This design was run with modified .lib files in place of the original ASAP7 PDK's. Gate delays, capacitances and power were changed (see the excerpt below), so these are not the results of the original ASAP7. The PDK's .lef, .gds and wire RC files are unchanged.

### config.mk
export PLATFORM = asap7
export DESIGN_NAME = sdlc_rx_deframer
export DESIGN_NICKNAME = d
export VERILOG_FILES = /design/src/rtl/sdlc_rx_deframer.sv
export SDC_FILE = /design/constraint.sdc
export NUM_CORES = 1
export LEC_CHECK = 0
export ABC_AREA = 1
export BUFFER_PORTS_ARGS = -buffer_cell BUFx2_ASAP7_75t_R
export CAP_MARGIN = 20
export CORE_UTILIZATION = 30
export CORNER = TC
export CTS_BUF_LIST = BUFx4_ASAP7_75t_R
export CTS_CLUSTER_SIZE = 14
export DETAILED_ROUTE_END_ITERATION = 7
export PLACE_DENSITY_LB_ADDON = 0.12
export REMOVE_ABC_BUFFERS = 1
export SLEW_MARGIN = 10
export SYNTH_ARGS = -nofsm -noshare
export SYNTH_HDL_FRONTEND = slang
export SYNTH_SLANG_ARGS = --single-unit
export TC_NLDM_LIB_FILES = /design/modified/asap7sc7p5t_AO_RVT_TT_nldm_211120.lib /design/modified/asap7sc7p5t_INVBUF_RVT_TT_nldm_220122.lib /design/modified/asap7sc7p5t_OA_RVT_TT_nldm_211120.lib /design/modified/asap7sc7p5t_SIMPLE_RVT_TT_nldm_211120.lib /design/modified/asap7sc7p5t_SEQ_RVT_TT_nldm_220123.lib
### constraint.sdc
# times in ps, capacitances in fF
create_clock -name clk -period 850 [get_ports clk]
set_input_delay 170 -clock clk [delete_from_list [all_inputs] [get_ports clk]]
set_output_delay 170 -clock clk [all_outputs]
set_load 1 [all_outputs]
### src/rtl/sdlc_rx_deframer.sv
// SDLC/HDLC receive deframer: flag hunt, zero destuffing, 16-bit word assembly, CRC check, 4-word FIFO.
// Optional macro SDLC_RX_ABORT_EN: seven consecutive ones inside a frame abort it.
module sdlc_rx_deframer #(
    parameter logic [15:0] CRC_POLY  = 16'h1021,
    parameter logic [15:0] CRC_INIT  = 16'hFFFF,
    parameter logic [15:0] CRC_MATCH = 16'h1D0F
) (
    input  logic        clk,
    input  logic        reset,
    input  logic        rx_clk,
    input  logic        rx_data,
    output logic [15:0] rx_word,
    output logic        rx_drq,
    input  logic        rx_rd,
    output logic        frame_ok,
    output logic        frame_err,
    output logic        in_frame
);

    typedef enum logic [1:0] {HUNT, SYNC, DATA} state_t;

    state_t       state, state_nxt;
    logic         ok_nxt, err_nxt;
    logic [1:0]   clk_sync, data_sync;
    logic         clk_prev;
    logic [6:0]   flag_sr;
    logic [2:0]   ones;
    logic [6:0]   dline;
    logic [2:0]   dl_cnt;
    logic [14:0]  word_sr;
    logic [3:0]   bit_cnt;
    logic [2:0]   word_cnt;
    logic [15:0]  crc;
    logic         ovf;
    logic [15:0]  mem [4];
    logic [1:0]   wr_ptr, rd_ptr;
    logic [2:0]   count;

    logic         bit_vld, bit_in, is_flag, stuffed, run7, dl_push, emit, word_done;
    logic         to_hunt, frame_good, pop, push_ok;
    logic [7:0]   flag_nxt;
    logic [15:0]  word_new;

    function automatic logic [15:0] crc_word(input logic [15:0] c_in, input logic [15:0] w);
        logic [15:0] c;
        logic        fb;
        c = c_in;
        for (int i = 15; i >= 0; i--) begin
            fb = c[15] ^ w[i];
            c  = {c[14:0], 1'b0} ^ (fb ? CRC_POLY : 16'h0000);
        end
        return c;
    endfunction

    always_ff @(posedge clk or posedge reset) begin
        if (reset) begin
            clk_sync  <= '0;
            data_sync <= '0;
            clk_prev  <= 1'b0;
        end else begin
            clk_sync  <= {clk_sync[0], rx_clk};
            data_sync <= {data_sync[0], rx_data};
            clk_prev  <= clk_sync[1];
        end
    end

    // One line bit per synchronised rising edge of rx_clk.
    assign bit_vld  = clk_sync[1] & ~clk_prev;
    assign bit_in   = data_sync[1];
    assign flag_nxt = {flag_sr, bit_in};
    assign is_flag  = bit_vld && (flag_nxt == 8'h7E);
    assign stuffed  = bit_vld && !bit_in && (ones == 3'd5);
    assign run7     = bit_vld && bit_in && (ones >= 3'd6);
    // Bits are held back 7 places so a flag can be erased before it reaches the word stream.
    assign dl_push   = bit_vld && (state != HUNT) && !stuffed && !is_flag;
    assign emit      = dl_push && (dl_cnt == 3'd7);
    assign word_new  = {word_sr, dline[6]};
    assign word_done = emit && (bit_cnt == 4'd15);
    assign to_hunt   = (state != HUNT) && (state_nxt == HUNT);
    assign frame_good = (crc == CRC_MATCH) && (bit_cnt == 4'd0) && (word_cnt >= 3'd2) && !ovf;

    // NOTE: every combinational output gets a default first so no latch is inferred.
    always_comb begin
        state_nxt = state;
        ok_nxt    = 1'b0;
        err_nxt   = 1'b0;
        case (state)
            HUNT: if (is_flag) state_nxt = SYNC;
            SYNC: begin
                if (is_flag)   state_nxt = SYNC;
                else if (run7) state_nxt = HUNT;
                else if (emit) state_nxt = DATA;
            end
            DATA: begin
                if (is_flag) begin
                    state_nxt = SYNC;
                    ok_nxt    = frame_good;
                    err_nxt   = !frame_good;
                end
`ifdef SDLC_RX_ABORT_EN
                else if (run7) begin
                    state_nxt = HUNT;
                    err_nxt   = 1'b1;
                end
`endif
            end
            default: state_nxt = HUNT;
        endcase
    end

    always_ff @(posedge clk or posedge reset) begin
        if (reset) begin
            state     <= HUNT;
            frame_ok  <= 1'b0;
            frame_err <= 1'b0;
        end else begin
            state     <= state_nxt;
            frame_ok  <= ok_nxt;
            frame_err <= err_nxt;
        end
    end

    always_ff @(posedge clk or posedge reset) begin
        if (reset) begin
            flag_sr  <= '0;
            ones     <= '0;
            dline    <= '0;
            dl_cnt   <= '0;
            word_sr  <= '0;
            bit_cnt  <= '0;
            word_cnt <= '0;
            crc      <= CRC_INIT;
        end else if (bit_vld) begin
            flag_sr <= flag_nxt[6:0];
            ones    <= bit_in ? ((ones == 3'd7) ? ones : ones + 3'd1) : 3'd0;
            if (is_flag || to_hunt) begin
                dl_cnt <= '0;
            end else if (dl_push) begin
                dline <= {dline[5:0], bit_in};
                if (dl_cnt != 3'd7) dl_cnt <= dl_cnt + 3'd1;
            end
            if (is_flag) begin
                crc      <= CRC_INIT;
                bit_cnt  <= '0;
                word_cnt <= '0;
            end else if (emit) begin
                word_sr <= word_new[14:0];
                bit_cnt <= bit_cnt + 4'd1;
                if (word_done) begin
                    crc <= crc_word(crc, word_new);
                    if (word_cnt != 3'd7) word_cnt <= word_cnt + 3'd1;
                end
            end
        end
    end

    // A full FIFO still accepts a push when the head is popped in the same cycle.
    assign pop     = rx_rd && (count != 3'd0);
    assign push_ok = word_done && ((count != 3'd4) || pop);

    always_ff @(posedge clk or posedge reset) begin
        if (reset) begin
            wr_ptr <= '0;
            rd_ptr <= '0;
            count  <= '0;
            ovf    <= 1'b0;
        end else begin
            if (push_ok) wr_ptr <= wr_ptr + 2'd1;
            if (pop)     rd_ptr <= rd_ptr + 2'd1;
            case ({push_ok, pop})
                2'b10:   count <= count + 3'd1;
                2'b01:   count <= count - 3'd1;
                default: count <= count;
            endcase
            if (is_flag)                   ovf <= 1'b0;
            else if (word_done && !push_ok) ovf <= 1'b1;
        end
    end

    // NOTE: storage is not reset; the empty flag gates rx_word so stale entries never show.
    always_ff @(posedge clk) begin
        if (push_ok) mem[wr_ptr] <= word_new;
    end

    assign rx_drq   = (count != 3'd0);
    assign rx_word  = rx_drq ? mem[rd_ptr] : 16'h0000;
    assign in_frame = (state != HUNT);

endmodule

### asap7_excerpts/config.mk
# From asap7/config.mk (excerpt)
# The design's config.mk overrides what is set with ?=.
export DONT_USE_CELLS          = *x1p*_ASAP7* *xp*_ASAP7*
export DONT_USE_CELLS          += SDF* ICG*
export MIN_ROUTING_LAYER       ?= M2
export MIN_CLK_ROUTING_LAYER   ?= M4
export MAX_ROUTING_LAYER       ?= M7
### asap7_excerpts/tech.lef
# From asap7/lef/asap7_tech_1x_201209.lef (excerpt)
LAYER M1
  TYPE ROUTING ;
  DIRECTION VERTICAL ;
  PITCH 0.036 ;
  WIDTH 0.018 ;
END M1
LAYER M2
  TYPE ROUTING ;
  DIRECTION HORIZONTAL ;
  WIDTH 0.018 ;
  PITCH 0.045 0.036 ;
END M2
LAYER M3
  TYPE ROUTING ;
  DIRECTION VERTICAL ;
  PITCH 0.036 ;
  WIDTH 0.018 ;
END M3
LAYER M4
  TYPE ROUTING ;
  DIRECTION HORIZONTAL ;
  PITCH 0.048 ;
  WIDTH 0.024 ;
END M4
LAYER M5
  TYPE ROUTING ;
  DIRECTION VERTICAL ;
  PITCH 0.048 ;
  WIDTH 0.024 ;
END M5
LAYER M6
  TYPE ROUTING ;
  DIRECTION HORIZONTAL ;
  PITCH 0.064 ;
  WIDTH 0.032 ;
END M6
LAYER M7
  TYPE ROUTING ;
  DIRECTION VERTICAL ;
  PITCH 0.064 ;
  WIDTH 0.032 ;
  TYPE ROUTING ;
  DIRECTION VERTICAL ;
END M7
# From asap7/lef/asap7sc7p5t_28_R_1x_220121a.lef (excerpt)
SITE asap7sc7p5t
  CLASS CORE ;
  SIZE 0.054 BY 0.270 ;
END asap7sc7p5t
### asap7_excerpts/setRC.tcl
# From asap7/setRC.tcl (excerpt)
# Resistance in kohm and capacitance in fF, per um of wire. Final timing uses extracted values instead.
set_layer_rc -layer M2 -resistance 4.62311E-02 -capacitance 1.84542E-01
set_layer_rc -layer M3 -resistance 3.63251E-02 -capacitance 1.53955E-01
set_layer_rc -layer M4 -resistance 2.03083E-02 -capacitance 1.89434E-01
set_layer_rc -layer M5 -resistance 1.93005E-02 -capacitance 1.71593E-01
set_layer_rc -layer M6 -resistance 1.18619E-02 -capacitance 1.76146E-01
set_layer_rc -layer M7 -resistance 1.25311E-02 -capacitance 1.47030E-01
set_wire_rc -signal -resistance 3.23151E-02 -capacitance 1.73323E-01
set_wire_rc -clock -resistance 5.13971E-02 -capacitance 1.44549E-01
### asap7_excerpts/modified/cells.lib
/* Modified .lib (not the original ASAP7 values) */
/* Excerpt of the modified library that the flow read. It holds, for a selection of cell families,
   the type with the most instances after synthesis of run 1. It also covers part of the worst setup
   path after layout of run 1. Some of that path's arcs have their delay table, with only the index
   points near the path's slews and loads. Where several tables fit an arc's edges, the slowest sets
   its delay; tables that set no delay on this path are left out. The other tables are samples, cut
   to their first index points. All files have the units and conditions of the first. Other cells,
   attributes and tables are omitted. */
/* /design/modified/asap7sc7p5t_AO_RVT_TT_nldm_211120.lib (modified) */
library (asap7sc7p5t_AO_RVT_TT_nldm_211120) {
  delay_model : table_lookup;
  capacitive_load_unit (1,ff);
  leakage_power_unit : "1pW";
  time_unit : "1ps";
  voltage_unit : "1V";
  nom_voltage : 0.7;
  lu_table_template (delay_template_7x7_x1) {
    variable_1 : input_net_transition;
    variable_2 : total_output_net_capacitance;
  }
  power_lut_template (power_template_7x7_x1) {
    variable_1 : input_transition_time;
    variable_2 : total_output_net_capacitance;
  }
  cell (AO21x1_ASAP7_75t_R) {
    area : 0.08748;
    leakage_power () {
      value : 87.3598;
    }
    pin (Y) {
      direction : output;
      function : "(A1 * A2) + (B)";
      timing () {
        related_pin : "B";
        timing_sense : positive_unate;
        timing_type : combinational;
        when : "(!A1 * A2)";
        cell_fall (delay_template_7x7_x1) {
          index_1 ("10, 20, 40, 80, 160, 320");
          index_2 ("0.72, 1.44, 2.88, 5.76");
          values ( \
            "17.6467, 20.0879, 24.2987, 32.0409", \
            "19.6939, 22.1189, 26.3366, 34.0846", \
            "23.1534, 25.6601, 29.9464, 37.7334", \
            "28.1192, 30.7422, 35.163, 43.0678", \
            "35.2886, 38.0991, 42.6994, 50.7884", \
            "45.8698, 49.0427, 54.0226, 62.3498" \
          );
        }
      }
      internal_power () {
        related_pin : "B";
        when : "(!A1 * !A2)";
        rise_power (power_template_7x7_x1) {
          index_1 ("5, 10");
          index_2 ("0.72, 1.44, 2.88");
          values ( \
            "0.130383, 0.135613, 0.139894", \
            "0.125016, 0.129951, 0.13439" \
          );
        }
      }
    }
    pin (A1) {
      direction : input;
      capacitance : 0.789555;
    }
    pin (A2) {
      direction : input;
      capacitance : 0.809428;
    }
    pin (B) {
      direction : input;
      capacitance : 0.810447;
    }
  }
  cell (AOI21x1_ASAP7_75t_R) {
    area : 0.11664;
    pin (Y) {
      direction : output;
      function : "(!A1 * !B) + (!A2 * !B)";
      timing () {
        related_pin : "A2";
        timing_sense : negative_unate;
        timing_type : combinational;
        cell_rise (delay_template_7x7_x1) {
          index_1 ("10, 20");
          index_2 ("0.36, 0.72, 1.44, 2.88");
          values ( \
            "8.164, 9.29976, 11.591, 16.0774", \
            "9.97528, 11.293, 13.7358, 18.2538" \
          );
        }
      }
    }
    pin (A1) {
      direction : input;
      capacitance : 1.57978;
    }
    pin (A2) {
      direction : input;
      capacitance : 1.36787;
    }
    pin (B) {
      direction : input;
      capacitance : 1.61081;
    }
  }
}
/* /design/modified/asap7sc7p5t_INVBUF_RVT_TT_nldm_220122.lib (modified) */
library (asap7sc7p5t_INVBUF_RVT_TT_nldm_211120) {
  lu_table_template (delay_template_7x7_x1) {
    variable_1 : input_net_transition;
    variable_2 : total_output_net_capacitance;
  }
  cell (BUFx2_ASAP7_75t_R) {
    area : 0.0729;
    leakage_power () {
      value : 113.234;
    }
    pin (Y) {
      direction : output;
      function : "A";
      timing () {
        related_pin : "A";
        timing_sense : positive_unate;
        timing_type : combinational;
        cell_rise (delay_template_7x7_x1) {
          index_1 ("20, 40");
          index_2 ("1.44, 2.88");
          values ( \
            "19.3207, 22.1981", \
            "24.0373, 27.0048" \
          );
        }
      }
    }
    pin (A) {
      direction : input;
      capacitance : 0.694563;
    }
  }
  cell (INVx1_ASAP7_75t_R) {
    area : 0.04374;
    leakage_power () {
      value : 66.5064;
    }
    pin (Y) {
      direction : output;
      function : "!A";
      timing () {
        related_pin : "A";
        timing_sense : negative_unate;
        timing_type : combinational;
        cell_fall (delay_template_7x7_x1) {
          index_1 ("80, 160");
          index_2 ("5.76, 11.52, 23.04, 46.08");
          values ( \
            "60.8138, 87.7667, 135.654, 231.573", \
            "82.2095, 118.847, 173.493, 269.489" \
          );
        }
      }
    }
    pin (A) {
      direction : input;
      capacitance : 0.762511;
    }
  }
}
/* /design/modified/asap7sc7p5t_OA_RVT_TT_nldm_211120.lib (modified) */
library (asap7sc7p5t_OA_RVT_TT_nldm_211120) {
  lu_table_template (delay_template_7x7_x1) {
    variable_1 : input_net_transition;
    variable_2 : total_output_net_capacitance;
  }
  power_lut_template (power_template_7x7_x1) {
    variable_1 : input_transition_time;
    variable_2 : total_output_net_capacitance;
  }
  cell (OAI21x1_ASAP7_75t_R) {
    area : 0.11664;
    leakage_power () {
      value : 147.089;
    }
    pin (Y) {
      direction : output;
      function : "(!A1 * !A2) + (!B)";
      timing () {
        related_pin : "A1";
        timing_sense : negative_unate;
        timing_type : combinational;
        cell_rise (delay_template_7x7_x1) {
          index_1 ("5, 10, 20");
          index_2 ("0.72, 1.44");
          values ( \
            "7.23212, 9.22698", \
            "8.29402, 10.3089", \
            "10.4966, 12.6161" \
          );
        }
      }
      internal_power () {
        related_pin : "B";
        when : "(!A1 * A2)";
        rise_power (power_template_7x7_x1) {
          index_1 ("5, 10");
          index_2 ("0.72, 1.44");
          values ( \
            "0.333216, 0.336795", \
            "0.32351, 0.329991" \
          );
        }
      }
    }
    pin (A1) {
      direction : input;
      capacitance : 1.30151;
    }
    pin (A2) {
      direction : input;
      capacitance : 1.11442;
    }
    pin (B) {
      direction : input;
      capacitance : 1.46331;
    }
  }
}
/* /design/modified/asap7sc7p5t_SIMPLE_RVT_TT_nldm_211120.lib (modified) */
library (asap7sc7p5t_SIMPLE_RVT_TT_nldm_211120) {
  lu_table_template (delay_template_7x7_x1) {
    variable_1 : input_net_transition;
    variable_2 : total_output_net_capacitance;
  }
  cell (AND2x2_ASAP7_75t_R) {
    area : 0.08748;
    leakage_power () {
      value : 182.739;
    }
    pin (Y) {
      direction : output;
      function : "(A * B)";
      timing () {
        related_pin : "A";
        timing_sense : positive_unate;
        timing_type : combinational;
        cell_rise (delay_template_7x7_x1) {
          index_1 ("5, 10");
          index_2 ("1.44, 2.88, 5.76");
          values ( \
            "20.7989, 24.6342, 31.2977", \
            "22.0954, 25.9191, 32.6082" \
          );
        }
      }
    }
    pin (A) {
      direction : input;
      capacitance : 0.463993;
    }
    pin (B) {
      direction : input;
      capacitance : 0.505269;
    }
  }
  cell (NAND2x1_ASAP7_75t_R) {
    area : 0.08748;
    leakage_power () {
      value : 92.1479;
    }
    pin (Y) {
      direction : output;
      function : "(!A) + (!B)";
      timing () {
        related_pin : "A";
        timing_sense : negative_unate;
        timing_type : combinational;
        cell_rise (delay_template_7x7_x1) {
          index_1 ("5, 10, 20");
          index_2 ("0.72, 1.44, 2.88");
          values ( \
            "11.8299, 15.2091, 21.8", \
            "13.7854, 17.2756, 23.8445", \
            "17.9558, 21.3801, 28.0304" \
          );
        }
      }
    }
    pin (A) {
      direction : input;
      capacitance : 1.28724;
    }
    pin (B) {
      direction : input;
      capacitance : 1.28743;
    }
  }
  cell (NOR2x1_ASAP7_75t_R) {
    area : 0.08748;
    leakage_power () {
      value : 73.8565;
    }
    pin (Y) {
      direction : output;
      function : "(!A * !B)";
      timing () {
        related_pin : "A";
        timing_sense : negative_unate;
        timing_type : combinational;
        cell_rise (delay_template_7x7_x1) {
          index_1 ("5, 10, 20");
          index_2 ("0.72, 1.44, 2.88");
          values ( \
            "9.11622, 11.872, 17.301", \
            "10.5931, 13.3707, 18.8279", \
            "12.938, 16.0287, 21.5152" \
          );
        }
      }
    }
    pin (A) {
      direction : input;
      capacitance : 1.08147;
    }
    pin (B) {
      direction : input;
      capacitance : 1.09855;
    }
  }
  cell (OR3x1_ASAP7_75t_R) {
    area : 0.08748;
    leakage_power () {
      value : 128.422;
    }
    pin (Y) {
      direction : output;
      function : "(A) + (B) + (C)";
      timing () {
        related_pin : "A";
        timing_sense : positive_unate;
        timing_type : combinational;
        cell_rise (delay_template_7x7_x1) {
          index_1 ("5, 10");
          index_2 ("0.72, 1.44");
          values ( \
            "13.7038, 16.8559", \
            "15.4298, 18.5759" \
          );
        }
      }
    }
    pin (A) {
      direction : input;
      capacitance : 0.561934;
    }
    pin (B) {
      direction : input;
      capacitance : 0.525409;
    }
    pin (C) {
      direction : input;
      capacitance : 0.525681;
    }
  }
  cell (TIEHIx1_ASAP7_75t_R) {
    area : 0.04374;
    leakage_power () {
      value : 0.727771;
    }
    pin (H) {
      direction : output;
      function : "1";
    }
  }
  cell (XOR2x2_ASAP7_75t_R) {
    area : 0.16038;
    leakage_power () {
      value : 189.043;
    }
    pin (Y) {
      direction : output;
      function : "(A * !B) + (!A * B)";
      timing () {
        related_pin : "A";
        timing_sense : positive_unate;
        timing_type : combinational;
        when : "!B";
        cell_rise (delay_template_7x7_x1) {
          index_1 ("5, 10");
          index_2 ("1.44, 2.88");
          values ( \
            "22.8453, 26.7198", \
            "24.0417, 27.9135" \
          );
        }
      }
    }
    pin (A) {
      direction : input;
      capacitance : 1.27076;
    }
    pin (B) {
      direction : input;
      capacitance : 1.3414;
    }
  }
}
/* /design/modified/asap7sc7p5t_SEQ_RVT_TT_nldm_220123.lib (modified) */
library (asap7sc7p5t_SEQ_RVT_TT_nldm_220123) {
  lu_table_template (delay_template_7x7) {
    variable_1 : input_net_transition;
    variable_2 : total_output_net_capacitance;
  }
  power_lut_template (passive_power_template_7x1) {
    variable_1 : input_transition_time;
  }
  cell (DFFASRHQNx1_ASAP7_75t_R) {
    area : 0.37908;
    leakage_power () {
      value : 421.29;
    }
    pin (QN) {
      direction : output;
      function : "IQN";
      timing () {
        related_pin : "CLK";
        timing_sense : non_unate;
        timing_type : rising_edge;
        cell_rise (delay_template_7x7) {
          index_1 ("20, 40");
          index_2 ("5.76, 11.52, 23.04");
          values ( \
            "68.1996, 87.8818, 125.018", \
            "72.7178, 92.3805, 129.644" \
          );
        }
      }
    }
    pin (CLK) {
      direction : input;
      capacitance : 0.523076;
      internal_power () {
        when : "(!D * !RESETN * !SETN * !QN)";
        rise_power (passive_power_template_7x1) {
          index_1 ("5, 10");
          values ( \
            "0.347118, 0.34334" \
          );
        }
      }
    }
    pin (D) {
      direction : input;
      capacitance : 0.634697;
    }
    pin (RESETN) {
      direction : input;
      capacitance : 0.835963;
    }
    pin (SETN) {
      direction : input;
      capacitance : 1.21978;
    }
    ff (IQN,IQNN) {
      clear : "!SETN";
      clocked_on : "CLK";
      next_state : "!D";
      preset : "!RESETN";
    }
  }
}
# results with the modified .lib
The excerpt's cells in the synthesized netlist of run 1
{ "synth_cell_usage": {"columns": ["cell_type", "n", "total_area_um2"], "rows": [
  ["OAI21x1", 189, 22.045],
  ["INVx1", 115, 5.030],
  ["AO21x1", 84, 7.348],
  ["DFFASRHQNx1", 75, 28.431],
  ["NOR2x1", 49, 4.287],
  ["XOR2x2", 36, 5.774],
  ["BUFx2", 36, 2.624],
  ["AOI21x1", 28, 3.266],
  ["NAND2x1", 26, 2.274],
  ["OR3x1", 18, 1.575],
  ["AND2x2", 15, 1.312],
  ["TIEHIx1", 1, 0.044],
  ["types not in the excerpt (28)", 150, 29.714],
  ["total", 822, 113.724]
]} }

Cell delays on the worst setup path of the routed design of run 1
With extracted wires. A load is pins plus wire; the timer also models wire resistance, so a delay can differ from the table's value at that load.
{ "layout_path_start": {"path_kind": "register -> output", "launch_clock_arrival_ps": 70.9} }
{ "layout_arcs": {"columns": ["cell_type", "pins", "edge_in_out", "wire_delay_in_ps", "input_slew_ps", "fanout", "load_cap_fF", "arc_delay_ps", "t_out_ps"], "rows": [
  ["DFFASRHQNx1", "CLK to QN", "rise to rise", 0.0, 23.7, 17, 18.85, 110.6, 181.6],
  ["INVx1", "A to Y", "rise to fall", 1.8, 148.7, 18, 20.51, 153.2, 336.6],
  ["AO21x1", "B to Y", "fall to fall", 8.1, 223.6, 1, 1.11, 41.0, 385.7],
  ["AO21x1", "B to Y", "fall to fall", 0.1, 13.3, 1, 1.51, 20.9, 406.8],
  ["AOI21x1", "A2 to Y", "fall to rise", 0.1, 15.0, 1, 0.77, 10.5, 417.3],
  ["BUFx2", "A to Y", "rise to rise", 0.1, 30.7, 1, 1.16, 21.2, 438.6]
]} }
{ "layout_path_end": {"arrival_time_ps": 438.7, "t_required_ps": 680.0, "setup_slack_ps": 241.3} }

# results with the modified .lib
==> results of run 1 <==
[power by group]
group	total, W	internal [W]	switching (W)
sequential	0.000223	0.000211	0.0000129
combinational	0.000190	0.0000917	0.0000987
clock	0.000147	0.0000566	0.0000899
total	0.000561	0.000359	0.000202
[metrics by stage]
| step | hold slack (ps) | utilization | instances |
|---|---|---|---|
| 2_1_floorplan | 42.3 | - | 839 |
| 3_3_place_gp | 42.4 | 0.317 | 1013 |
| 3_5_place_dp | 42.8 | 0.317 | 1013 |
| 4_1_cts | 37.2 | 0.325 | 1045 |
| 5_1_grt | 39.0 | 0.326 | 1046 |
| 6_report | 36.7 | 0.326 | 1046 |
[logic make-up (layout without fill, tap and decap cells)]
logic type                Yosys count  after routing  synth area share
and+or+nand+nor                   129            129             0.106
buffers and inverters             176            184            0.0964
xor gates and xnor gates           45             45            0.0635
DFF                               139            139             0.414
AOI/OAI and AO/OA                 332            332             0.320
other                               1             75          0.000385
[cell usage after synthesis (15+ instances only)]
master / count / area (µm²)
INVx1: 115 / 5.03
OR3x1: 18 / 1.57
OAI21x1: 189 / 22.0
OA21x2: 17 / 1.74
AOI21x1: 28 / 3.27
DFFHQNx1: 64 / 18.7
AO21x1: 84 / 7.35
BUFx2: 36 / 2.62
NAND2x1: 26 / 2.27
XOR2x2: 36 / 5.77
NOR2x1: 49 / 4.29
AND2x2: 15 / 1.31
DFFASRHQNx1: 75 / 28.4
[layer usage]
| metal | wire length, µm | track usage | vias to the layer above |
|---|---|---|---|
| M1 | - | - | 2751 |
| M2 | 1060 | 0.156 | 4135 |
| M3 | 1200 | 0.130 | 174 |
| M4 | 81 | 0.0147 | 30 |
| M5 | 34 | 0.0140 | 0 |
| M6 | 0 | 0 | 0 |
| M7 | 0 | 0 | - |
[worst min-delay path by stage]
stage / start / end / slack, ps / depth (start not counted)
after floorplan: clk_sync[0] / clk_sync[1] / 42 / 1
after global placement: clk_sync[0] / clk_sync[1] / 42 / 1
after detailed placement: data_sync[0] / data_sync[1] / 43 / 1
after CTS: clk_sync[0] / clk_sync[1] / 37 / 1
after global routing: clk_sync[0] / clk_sync[1] / 39 / 1
final: clk_sync[0] / clk_sync[1] / 37 / 1
[layout make-up]
type / count / share of cell area
Tie cell: 75 / 0.0270
Multi-Input combinational cell: 506 / 0.458
Clock inverter: 14 / 0.00948
Sequential cell: 139 / 0.388
Timing Repair Buffer: 33 / 0.0242
Inverter: 119 / 0.0445
Clock buffer: 18 / 0.0151
Tap cell: 142 / 0.0341
[sequential cells by signal, indices dropped and copies added (netlist names), 2 cells and up]
name       count
ones           3
rd_ptr         2
dline          7
crc           16
word_sr       15
dl_cnt         3
clk_sync       2
count          3
state          2
word_cnt       3
bit_cnt        4
mem           64
flag_sr        7
data_sync      2
wr_ptr         2
[worst register-to-register path, stage delays in order (launching register included)]
cell	delay (ps)
DFFASRHQNx1	78
INVx3	21
NOR2x2	40
INVx6	33
OR2x6	39
OAI21x1	55
NOR3x2	50
INVx4	47
BUFx3	66
BUFx24	48
OAI21x1	33
OAI21x1	6
==> results.md, run 1 <==
- H-tree depth: 4
- Worst min-delay path category: flop to flop
- FF/Latch Area: 47.1 µm²
- CP delay by family, top: buffers and inverters
- Seq/Total Area, Yosys: 0.414
- Synth cell types: 40
- DR pass1 iterations: 3
- Synth warnings: 1
- Setup crit start kind: flop
- CP dominant cell by count: AO21x1
- Most frequent cells in the layout: OAI21x1, INVx1, AO21x1
- Avg Cell Area, Syn: between 0.1 and 0.15 µm²
- Area growth from synthesis to layout: 6.82%
- # DRC: 0
- Total power: 0.000561 W
- Worst-path clk slew: 25 ps
- Core Footprint: 373 µm²
- Status: complete, no violations
- Global-route wire length before repair: 3660 µm
- Final setup violation count: 0
- Vias: 7090
- Max IR drop VDD: between 1 and 1.5 mV
- Worst-path maximum fanout: 18
- Critical path type: flop to primary output
- Post-CTS Hold Fix Bufs: 0
- Dpl hpwl: 1580 µm
- Max Clk Rate: 1640 MHz
- Reg2reg path depth: 11
- Worst Max-Slew Pin Slew: 263 ps
- Leak: 109 nW
- N_diodes: 0
- Maxcap violations: 0
- Placed Area: 118 µm²
- Synth Cell Area: 114 µm²
- Data required, critical path: 680 ps
- # nets final: 896
- Count of final max-slew check failures: 0
- CTS max path bufs: 2
- Clock Skew: 6.49 ps
- Period minus WS final: 609 ps
- Die ar.: roughly 460 µm²
- TritonCTS clock tree: built
- Post-synth ARST share: 0.540
- CP Capture Type: primary output
- Number of global-route vias before repair: 6396
- Root Buffer: BUFx4
- Worst-Skew Late Latency: 73 ps
- Grt ovf: 0
- Filler instances: 1787
- DR vias/cell: between 6 and 7
- Critical path depth in cells: 5
- Most common cell after layout, fill and taps aside: OAI21x1
- Initial drt markers: 102
- Multi-input gate area: 55.6 µm²
- Crit. Startpoint: rd_ptr[0]
- Tcrit/Tclk final: 0.716
- Worst reg-to-reg setup slack: 318 ps
- Post-route ant nets: 0
- CTS Buf Count: 17
- P per Cell Area: 4610 mW/mm²
- Sequence of cells on the critical path: INVx1 > AO21x1 > AO21x1 > AOI21x1 > BUFx2
- Routed WL per cell: roughly 2.3 µm
- Pre-CTS setup slack: 318 ps
- Die Height: around 21 µm
- Critical R2R Launch: clk_prev
- Data arrival, critical path: 439 ps
- CTS Sinks: 139
- Seq cells post-synth: 139
- RSZ-0062 raised after global routing: false
- Initial Util: 0.305
- # port buffers: 24
- X dimension of the die: between 20 and 25 µm
- PostCTS Resize Cnt: 0
- Setup TNS: 0 ps
- Top_reg_cell synth: DFFASRHQNx1
- Post-CTS setup buffers: 0
- Largest net degree at the start of global routing: 76
- Max-Slew Margin vs Limit: 0.178
- Critical path's slowest cell: INVx1
- All-Layer GR Usage: 0.0647
- Buffers & Inverters on Critical Path: 2
- FP Rows: 71
- CP peak stage delay: 153 ps
- Setup crit end: rx_word[13]
- Routability congestion estimate from global placement: 0.531
- Post-Syn Instances: 822
- Setup slack after layout: around 240 ps
- Final Hold Viols: 0
- Num ports: 25
- Reg2reg end: mem[3][5]
- Post-route cell area: 121 µm²
- Layout cell share with drive strength beyond 1: 0.174
- Total wire length: between 2000 and 2500 µm
(Power assumes the default switching activity.)
==> run 2, diff against run 1 <==
- clock period: 850 -> 570 ps (I/O delays scaled with it)
# results with the modified .lib
==> results.md, run 2 (synthesized netlist as in run 1, its figures left out) <==
- Status: complete, no violations (unchanged)
- Die Height: 21.5 µm (unchanged)
- Leak: 109 nW (about the same)
- Largest net degree at the start of global routing: 50 (was 76)
- PostCTS Resize Cnt: 0 (unchanged)
- Initial drt markers: 128 (was 102)
- Worst-path maximum fanout: 21 (was 18)
- Die ar.: 461 µm² (unchanged)
- Post-CTS setup buffers: 0 (unchanged)
- Total wire length: 2360 µm (was 2370 µm)
- Layout cell share with drive strength beyond 1: 0.180 (was 0.174)
- N_diodes: 0 (unchanged)
- Worst Max-Slew Pin Slew: 232 ps (was 263 ps)
- Most common cell after layout, fill and taps aside: OAI21x1 (unchanged)
- Setup crit start kind: flop (unchanged)
- Initial Util: 0.305 (unchanged)
- CP dominant cell by count: OAI21x1 (was AO21x1)
- Post-route ant nets: 0 (unchanged)
- # DRC: 0 (unchanged)
- CTS Sinks: 139 (unchanged)
- Max IR drop VDD: 2.25 mV (was 1.46 mV)
- Worst-path clk slew: 24 ps (was 25 ps)
- TritonCTS clock tree: built (unchanged)
- Clock Skew: 6.86 ps (was 6.49 ps)
- H-tree depth: 4 (unchanged)
- Sequence of cells on the critical path: INVx3 > NOR2x2 > INVx6 > OR2x6 > OAI21x1 > NOR3x2 > INVx4 > OR3x1 > OAI21x1 (was INVx1 > AO21x1 > AO21x1 > AOI21x1 > BUFx2)
- Critical path's slowest cell: OR3x1 (was INVx1)
- Routability congestion estimate from global placement: 0.530 (was 0.531)
- Area growth from synthesis to layout: 7.23% (was 6.82%)
- CP Capture Type: flop (was primary output)
- Max FFs per register: 64 (unchanged)
- Number of global-route vias before repair: 6264 (was 6396)
- Final Hold Viols: 0 (unchanged)
- Root Buffer: BUFx4 (unchanged)
- FP Rows: 71 (unchanged)
- Biggest register: mem (unchanged)
- Tcrit/Tclk final: 0.813
- DR vias/cell: 6.70 (was 6.78)
- # port buffers: 24 (unchanged)
- Top Registers: mem (64), crc (16), word_sr (15) (unchanged)
- Most frequent cells in the layout: OAI21x1, INVx1, AO21x1 (unchanged)
- Final setup violation count: 0 (unchanged)
- Core Footprint: 373 µm² (unchanged)
- CTS max path bufs: 2 (unchanged)
- DR pass1 iterations: 3 (unchanged)
- All-Layer GR Usage: 0.0645 (was 0.0647)
- Buffers & Inverters on Critical Path: 3 (was 2)
- Worst-Skew Late Latency: 72 ps (was 73 ps)
- Dpl hpwl: 1560 µm (was 1580 µm)
- Num ports: 25 (unchanged)
- Data arrival, critical path: 527 ps (was 439 ps)
- Setup TNS: 0 ps (unchanged)
- Worst min-delay path category: flop to flop (unchanged)
- Period minus WS final: 464 ps
- # nets final: 904 (was 896)
- Placed Area: 119 µm² (was 118 µm²)
- CP peak stage delay: 120 ps (was 153 ps)
- Vias: 7060 (was 7090)
- Data required, critical path: 634 ps (was 680 ps)
- RSZ-0062 raised after global routing: false (unchanged)
- Post-CTS Hold Fix Bufs: 0 (unchanged)
- Post-route cell area: 122 µm² (was 121 µm²)
- Critical path type: flop to flop (was flop to primary output)
- X dimension of the die: 21.5 µm (unchanged)
- CP delay by family, top: simple AND/OR/NAND/NOR gates (was buffers and inverters)
- Global-route wire length before repair: 3640 µm (was 3660 µm)
- Max Clk Rate: 2160 MHz
- Count of final max-slew check failures: 0 (unchanged)
- Max-Slew Margin vs Limit: 0.274 (was 0.178)
- Grt ovf: 0 (unchanged)
- CTS Buf Count: 17 (unchanged)
- Maxcap violations: 0 (unchanged)
- Routed WL per cell: 2.24 µm (was 2.27 µm)
- P per Cell Area: 6850 mW/mm² (was 4610 mW/mm²)
==> run 2: cell types whose count changed in the layout (fill, tap and decap cells not counted), sizes merged <==
cell and change:
BUF +7, CKINVDC +1
==> run 2: area by class of cell <==
cell class                      instances  area [µm²]
Clock buffer                           17        1.74
Timing Repair Buffer                   41        3.30
Sequential cell                       139        47.1
Fill cell                            1769         251
Inverter                              119        5.41
Multi-Input combinational cell        506        55.6
Clock inverter                         15        1.37
Tap cell                              142        4.14
Tie cell                               75        3.28
==> run 2: path summary, 6_finish.rpt <==
| path | startpoint | to | slack (ps) | cells past startpoint |
|---|---|---|---|---|
| worst max-delay path | clk_prev | mem[2][5] | 106 | 9 |
| worst min-delay path | dline[5] | dline[6] | 41 | 1 |
| worst max register to register | clk_prev | mem[2][5] | 106 | 9 |
| worst min register to register | dline[5] | dline[6] | 41 | 1 |
| max in group asynchronous | reset | frame_err | 375 | 3 |
| min in group asynchronous | reset | bit_cnt[2] | 89 | 2 |
==> run 2: worst register-to-register path: stages (launching register included) <==
cell and delay [ps]:
DFFASRHQNx1 77, INVx3 21, NOR2x2 41, INVx6 33, OR2x6 38, OAI21x1 18
NOR3x2 27, INVx4 56, OR3x1 121, OAI21x1 24
==> run 2: power breakdown <==
group	internal (W)	switching, W	leakage, nW
clock network	0.0000803	0.000132	3.33
logic	0.000137	0.000160	69.9
registers	0.000314	0.0000116	36.1
==> run 2: through the flow <==
stage	hold WS (ps)	setup WS [ps]	total power, W	std cells	utilization
floorplan	42.3	19.6	0.000565	839	-
global placement	42.4	109	0.000639	1022	0.319
detailed placement	42.7	107	0.000639	1022	0.319
CTS	36.9	99.5	0.000847	1054	0.327
global route	33.9	85.8	0.000867	1054	0.327
finish	40.6	106	0.000835	1054	0.327
==> run 2: per-layer routing <==
metal	global-route usage	routed length, µm	vias up
M7	0	0	-
M6	0	0	0
M5	0.0150	37	2
M3	0.126	1150	165
M4	0.0141	91	25
M2	0.159	1080	4100
M1	-	-	2768
==> run 3, diff against run 2 <==
- ABC_AREA: 1 -> 0
- clock period: 570 -> 457 ps (I/O delays scaled with it)
# results with the modified .lib
==> results.md, run 3 <==
- DR pass1 iterations: 4 (was 3)
- Compound-gate portion of the synthesized area: 0.201 (was 0.320)
- TritonCTS clock tree: built (unchanged)
- Leak: 106 nW (was 109 nW)
- M2 wire length: 896 µm (was 1080 µm)
- Global-route wire length before repair: 3290 µm (was 3640 µm)
- All-Layer GR Usage: 0.0617 (was 0.0645)
- # nets final: 788 (was 904)
- Max IR drop VDD: 2.98 mV (was 2.25 mV)
- Placed Instances: 900 (was 1022)
- # port buffers: 24 (unchanged)
- Synth warnings: 1 (unchanged)
- Combinational family with the most area after synthesis: compound AO/OA/AOI/OAI gates (unchanged)
- Internal: 0.000975 W (was 0.000531 W)
- Max Clk Rate: 2480 MHz (was 2160 MHz)
- Biggest register: mem (unchanged)
- CTS max path bufs: 2 (unchanged)
- Initial drt markers: 106 (was 128)
- Synth Cell Area: 105 µm² (was 114 µm²)
- XOR/XNOR share of the synthesized area: 0.0856 (was 0.0635)
- PostCTS Resize Cnt: 0 (unchanged)
- Period minus WS final: 404 ps (was 464 ps)
- Reg2reg end: mem[1][15] (was mem[2][5])
- Reg2reg path depth: 7 (was 9)
- Simple-Gate Fraction of Synth Area: 0.196 (was 0.106)
- Worst-path clk slew: 22 ps (was 24 ps)
- Largest area contributor in the synthesized netlist: DFFASRHQNx1 (unchanged)
- Maxcap violations: 0 (unchanged)
- Routed wl M4: 84 µm (was 91 µm)
- Post-Layout Cell Count: 932 (was 1054)
- M3 Wirelength: 1070 µm (was 1150 µm)
- Setup slack after layout: 53.2 ps (was 106 ps)
- Die Height: 20.7 µm (was 21.5 µm)
- Net Switching: 0.000569 W (was 0.000304 W)
- Core Footprint: 342 µm² (was 373 µm²)
- Die ar.: 428 µm² (was 461 µm²)
- X dimension of the die: 20.7 µm (was 21.5 µm)
- Critical path type: flop to flop (unchanged)
- Worst reg-to-reg setup slack: 53 ps (was 106 ps)
- Filler instances: 1575 (was 1769)
- Setup TNS: 0 ps (unchanged)
- Count leader, synth: AOI21x1 (was OAI21x1)
- Worst min-delay path category: input port to flop (was flop to flop)
- Top Registers: mem (64), crc (16), word_sr (15) (unchanged)
- Crit. Startpoint: clk_prev (unchanged)
- Switching part of the total power: 0.369 (was 0.364)
- Seq/Total Area, Yosys: 0.449 (was 0.414)
- Post-CTS Hold Fix Bufs: 0 (unchanged)
- Post-route ant nets: 0 (unchanged)
- Final Hold Viols: 0 (unchanged)
- Final setup violation count: 0 (unchanged)
- Data arrival, critical path: 463 ps (was 527 ps)
- RSZ-0062 raised after global routing: false (unchanged)
- Top_reg_cell synth: DFFASRHQNx1 (unchanged)
- Synth cell types: 33 (was 40)
- Post-CTS setup buffers: 0 (unchanged)
- Pre-CTS setup slack: 54.1 ps (was 107 ps)
- Synth top area share: 0.271 (was 0.250)
- CTS Buf Count: 17 (unchanged)
- Layout cell share with drive strength beyond 1: 0.357 (was 0.180)
- DR vias/cell: 6.65 (was 6.70)
- Data required, critical path: 516 ps (was 634 ps)
- FP Rows: 68 (was 71)
- Main area contributors after synthesis: DFFASRHQNx1, DFFHQNx1, AOI21x1 (was DFFASRHQNx1, OAI21x1, DFFHQNx1)
- CP Capture Type: flop (unchanged)
- Max FFs per register: 64 (unchanged)
- Status: complete, no violations (unchanged)
- Total wire length: 2080 µm (was 2360 µm)
- Seq cells post-synth: 139 (unchanged)
- Largest net degree at the start of global routing: 65 (was 50)
- N_diodes: 0 (unchanged)
- Adder-cell area share of the yosys netlist: 0 (unchanged)
- Avg Cell Area, Syn: 0.151 µm² (was 0.138 µm²)
- Most common cell after layout, fill and taps aside: AOI21x1 (was OAI21x1)
- Number of global-route vias before repair: 5953 (was 6264)
- Routed WL per cell: 2.23 µm (was 2.24 µm)
- CTS Sinks: 139 (unchanged)
- Post-synth ARST share: 0.540 (unchanged)
- Initial Util: 0.307 (was 0.305)
- Max-Slew Margin vs Limit: 0.421 (was 0.274)
- Worst Max-Slew Pin Slew: 185 ps (was 232 ps)
- Grt ovf: 0 (unchanged)
- Num ports: 25 (unchanged)
- P per Cell Area: 13500 mW/mm² (was 6850 mW/mm²)
- Most frequent cells in the layout: AOI21x1, DFFASRHQNx1, TIEHIx1 (was OAI21x1, INVx1, AO21x1)
- FF/Latch Area: 47.1 µm² (unchanged)
- Top cells by count, synth: AOI21x1, DFFASRHQNx1, INVx1, DFFHQNx1, AND2x2 (was OAI21x1, INVx1, AO21x1, DFFASRHQNx1, DFFHQNx1)
- Routability congestion estimate from global placement: 0.540 (was 0.530)
- Clock Skew: 6.21 ps (was 6.86 ps)
- Register share of total power: 0.360 (was 0.390)
- H-tree depth: 4 (unchanged)
- # DRC: 0 (unchanged)
- Worst-Skew Late Latency: 72 ps (about the same)
- Count of final max-slew check failures: 0 (unchanged)
- Post-Syn Instances: 696 (was 822)
- Area growth from synthesis to layout: 8.90% (was 7.23%)
- Dpl hpwl: 1420 µm (was 1560 µm)
- Comb power frac: 0.478 (was 0.356)
- Vias: 6199 (was 7060)
- Root Buffer: BUFx4 (unchanged)
- Setup crit end: mem[1][15] (was mem[2][5])
- Clk pwr share: 0.163 (was 0.255)
- Tcrit/Tclk final: 0.884 (was 0.813)
- Critical R2R Launch: clk_prev (unchanged)
- Setup crit start kind: flop (unchanged)
- Worst-path maximum fanout: 16 (was 21)
- Multi-input gate area: 50.7 µm² (was 55.6 µm²)
-- run 3: stage by stage --
| stage | hold slack, ps | util | power [W] | area (µm²) |
|---|---|---|---|---|
| floorplan | 42.3 | - | 0.00119 | 104 |
| global placement | 42.3 | 0.326 | 0.00131 | 111 |
| detailed placement | 43.1 | 0.326 | 0.00131 | 111 |
| CTS | 16.9 | 0.334 | 0.00156 | 114 |
| global route | 13.8 | 0.334 | 0.00160 | 114 |
| finish | 21.8 | 0.334 | 0.00154 | 114 |
-- run 3: how the worst min path moves through the flow --
stage                       startpoint           end  slack (ps)  depth (start not counted)
after floorplan            clk_sync[0]   clk_sync[1]          42                          1
after global placement    data_sync[0]  data_sync[1]          42                          1
after detailed placement  data_sync[0]  data_sync[1]          43                          1
after CTS                      rx_data  data_sync[0]          17                          1
after global routing            rx_clk   clk_sync[0]          14                          1
final                          rx_data  data_sync[0]          22                          1
-- run 3: critical path: stages (launching register included) --
cell	delay, ps
DFFASRHQNx1	76
INVx1	34
OR4x1	29
NOR2x1	34
OR4x1	68
OR4x2	89
AND2x2	44
AOI21x1	11
-- run 3: routing by layer --
metal / global-route usage / vias to the layer above / share of wire
M5: 0.0151 / 0 / 0.016
M2: 0.142 / 3605 / 0.43
M7: 0 / - / 0
M1: - / 2400 / -
M6: 0 / 0 / 0
M3: 0.127 / 168 / 0.51
M4: 0.0158 / 26 / 0.040
-- run 3: power groups by stage --
| stage | combinational [W] | sequential [W] | clock [W] |
|---|---|---|---|
| 3_3_place_gp | 0.000741 | 0.000570 | 0 |
| 6_report | 0.000737 | 0.000555 | 0.000252 |
| 2_1_floorplan | 0.000590 | 0.000598 | 0 |
| 3_5_place_dp | 0.000740 | 0.000571 | 0 |
| 4_1_cts | 0.000744 | 0.000556 | 0.000259 |
| 5_1_grt | 0.000770 | 0.000559 | 0.000270 |
-- run 3: cell families after synthesis --
family / after synthesis
AOI/OAI and AO/OA: 183
and+or+nand+nor: 203
buffers and inverters: 114
other: 1
xor gates and xnor gates: 56
DFF: 139
-- run 3: cell type report --
cell class,instances,area share
clock buffers,17,0.0152
clock inverters,15,0.00906
inverters,66,0.0260
multi-input cells,442,0.444
flip-flops and latches,139,0.412
well taps,136,0.0347
tie cells,75,0.0287
repair buffers,42,0.0301
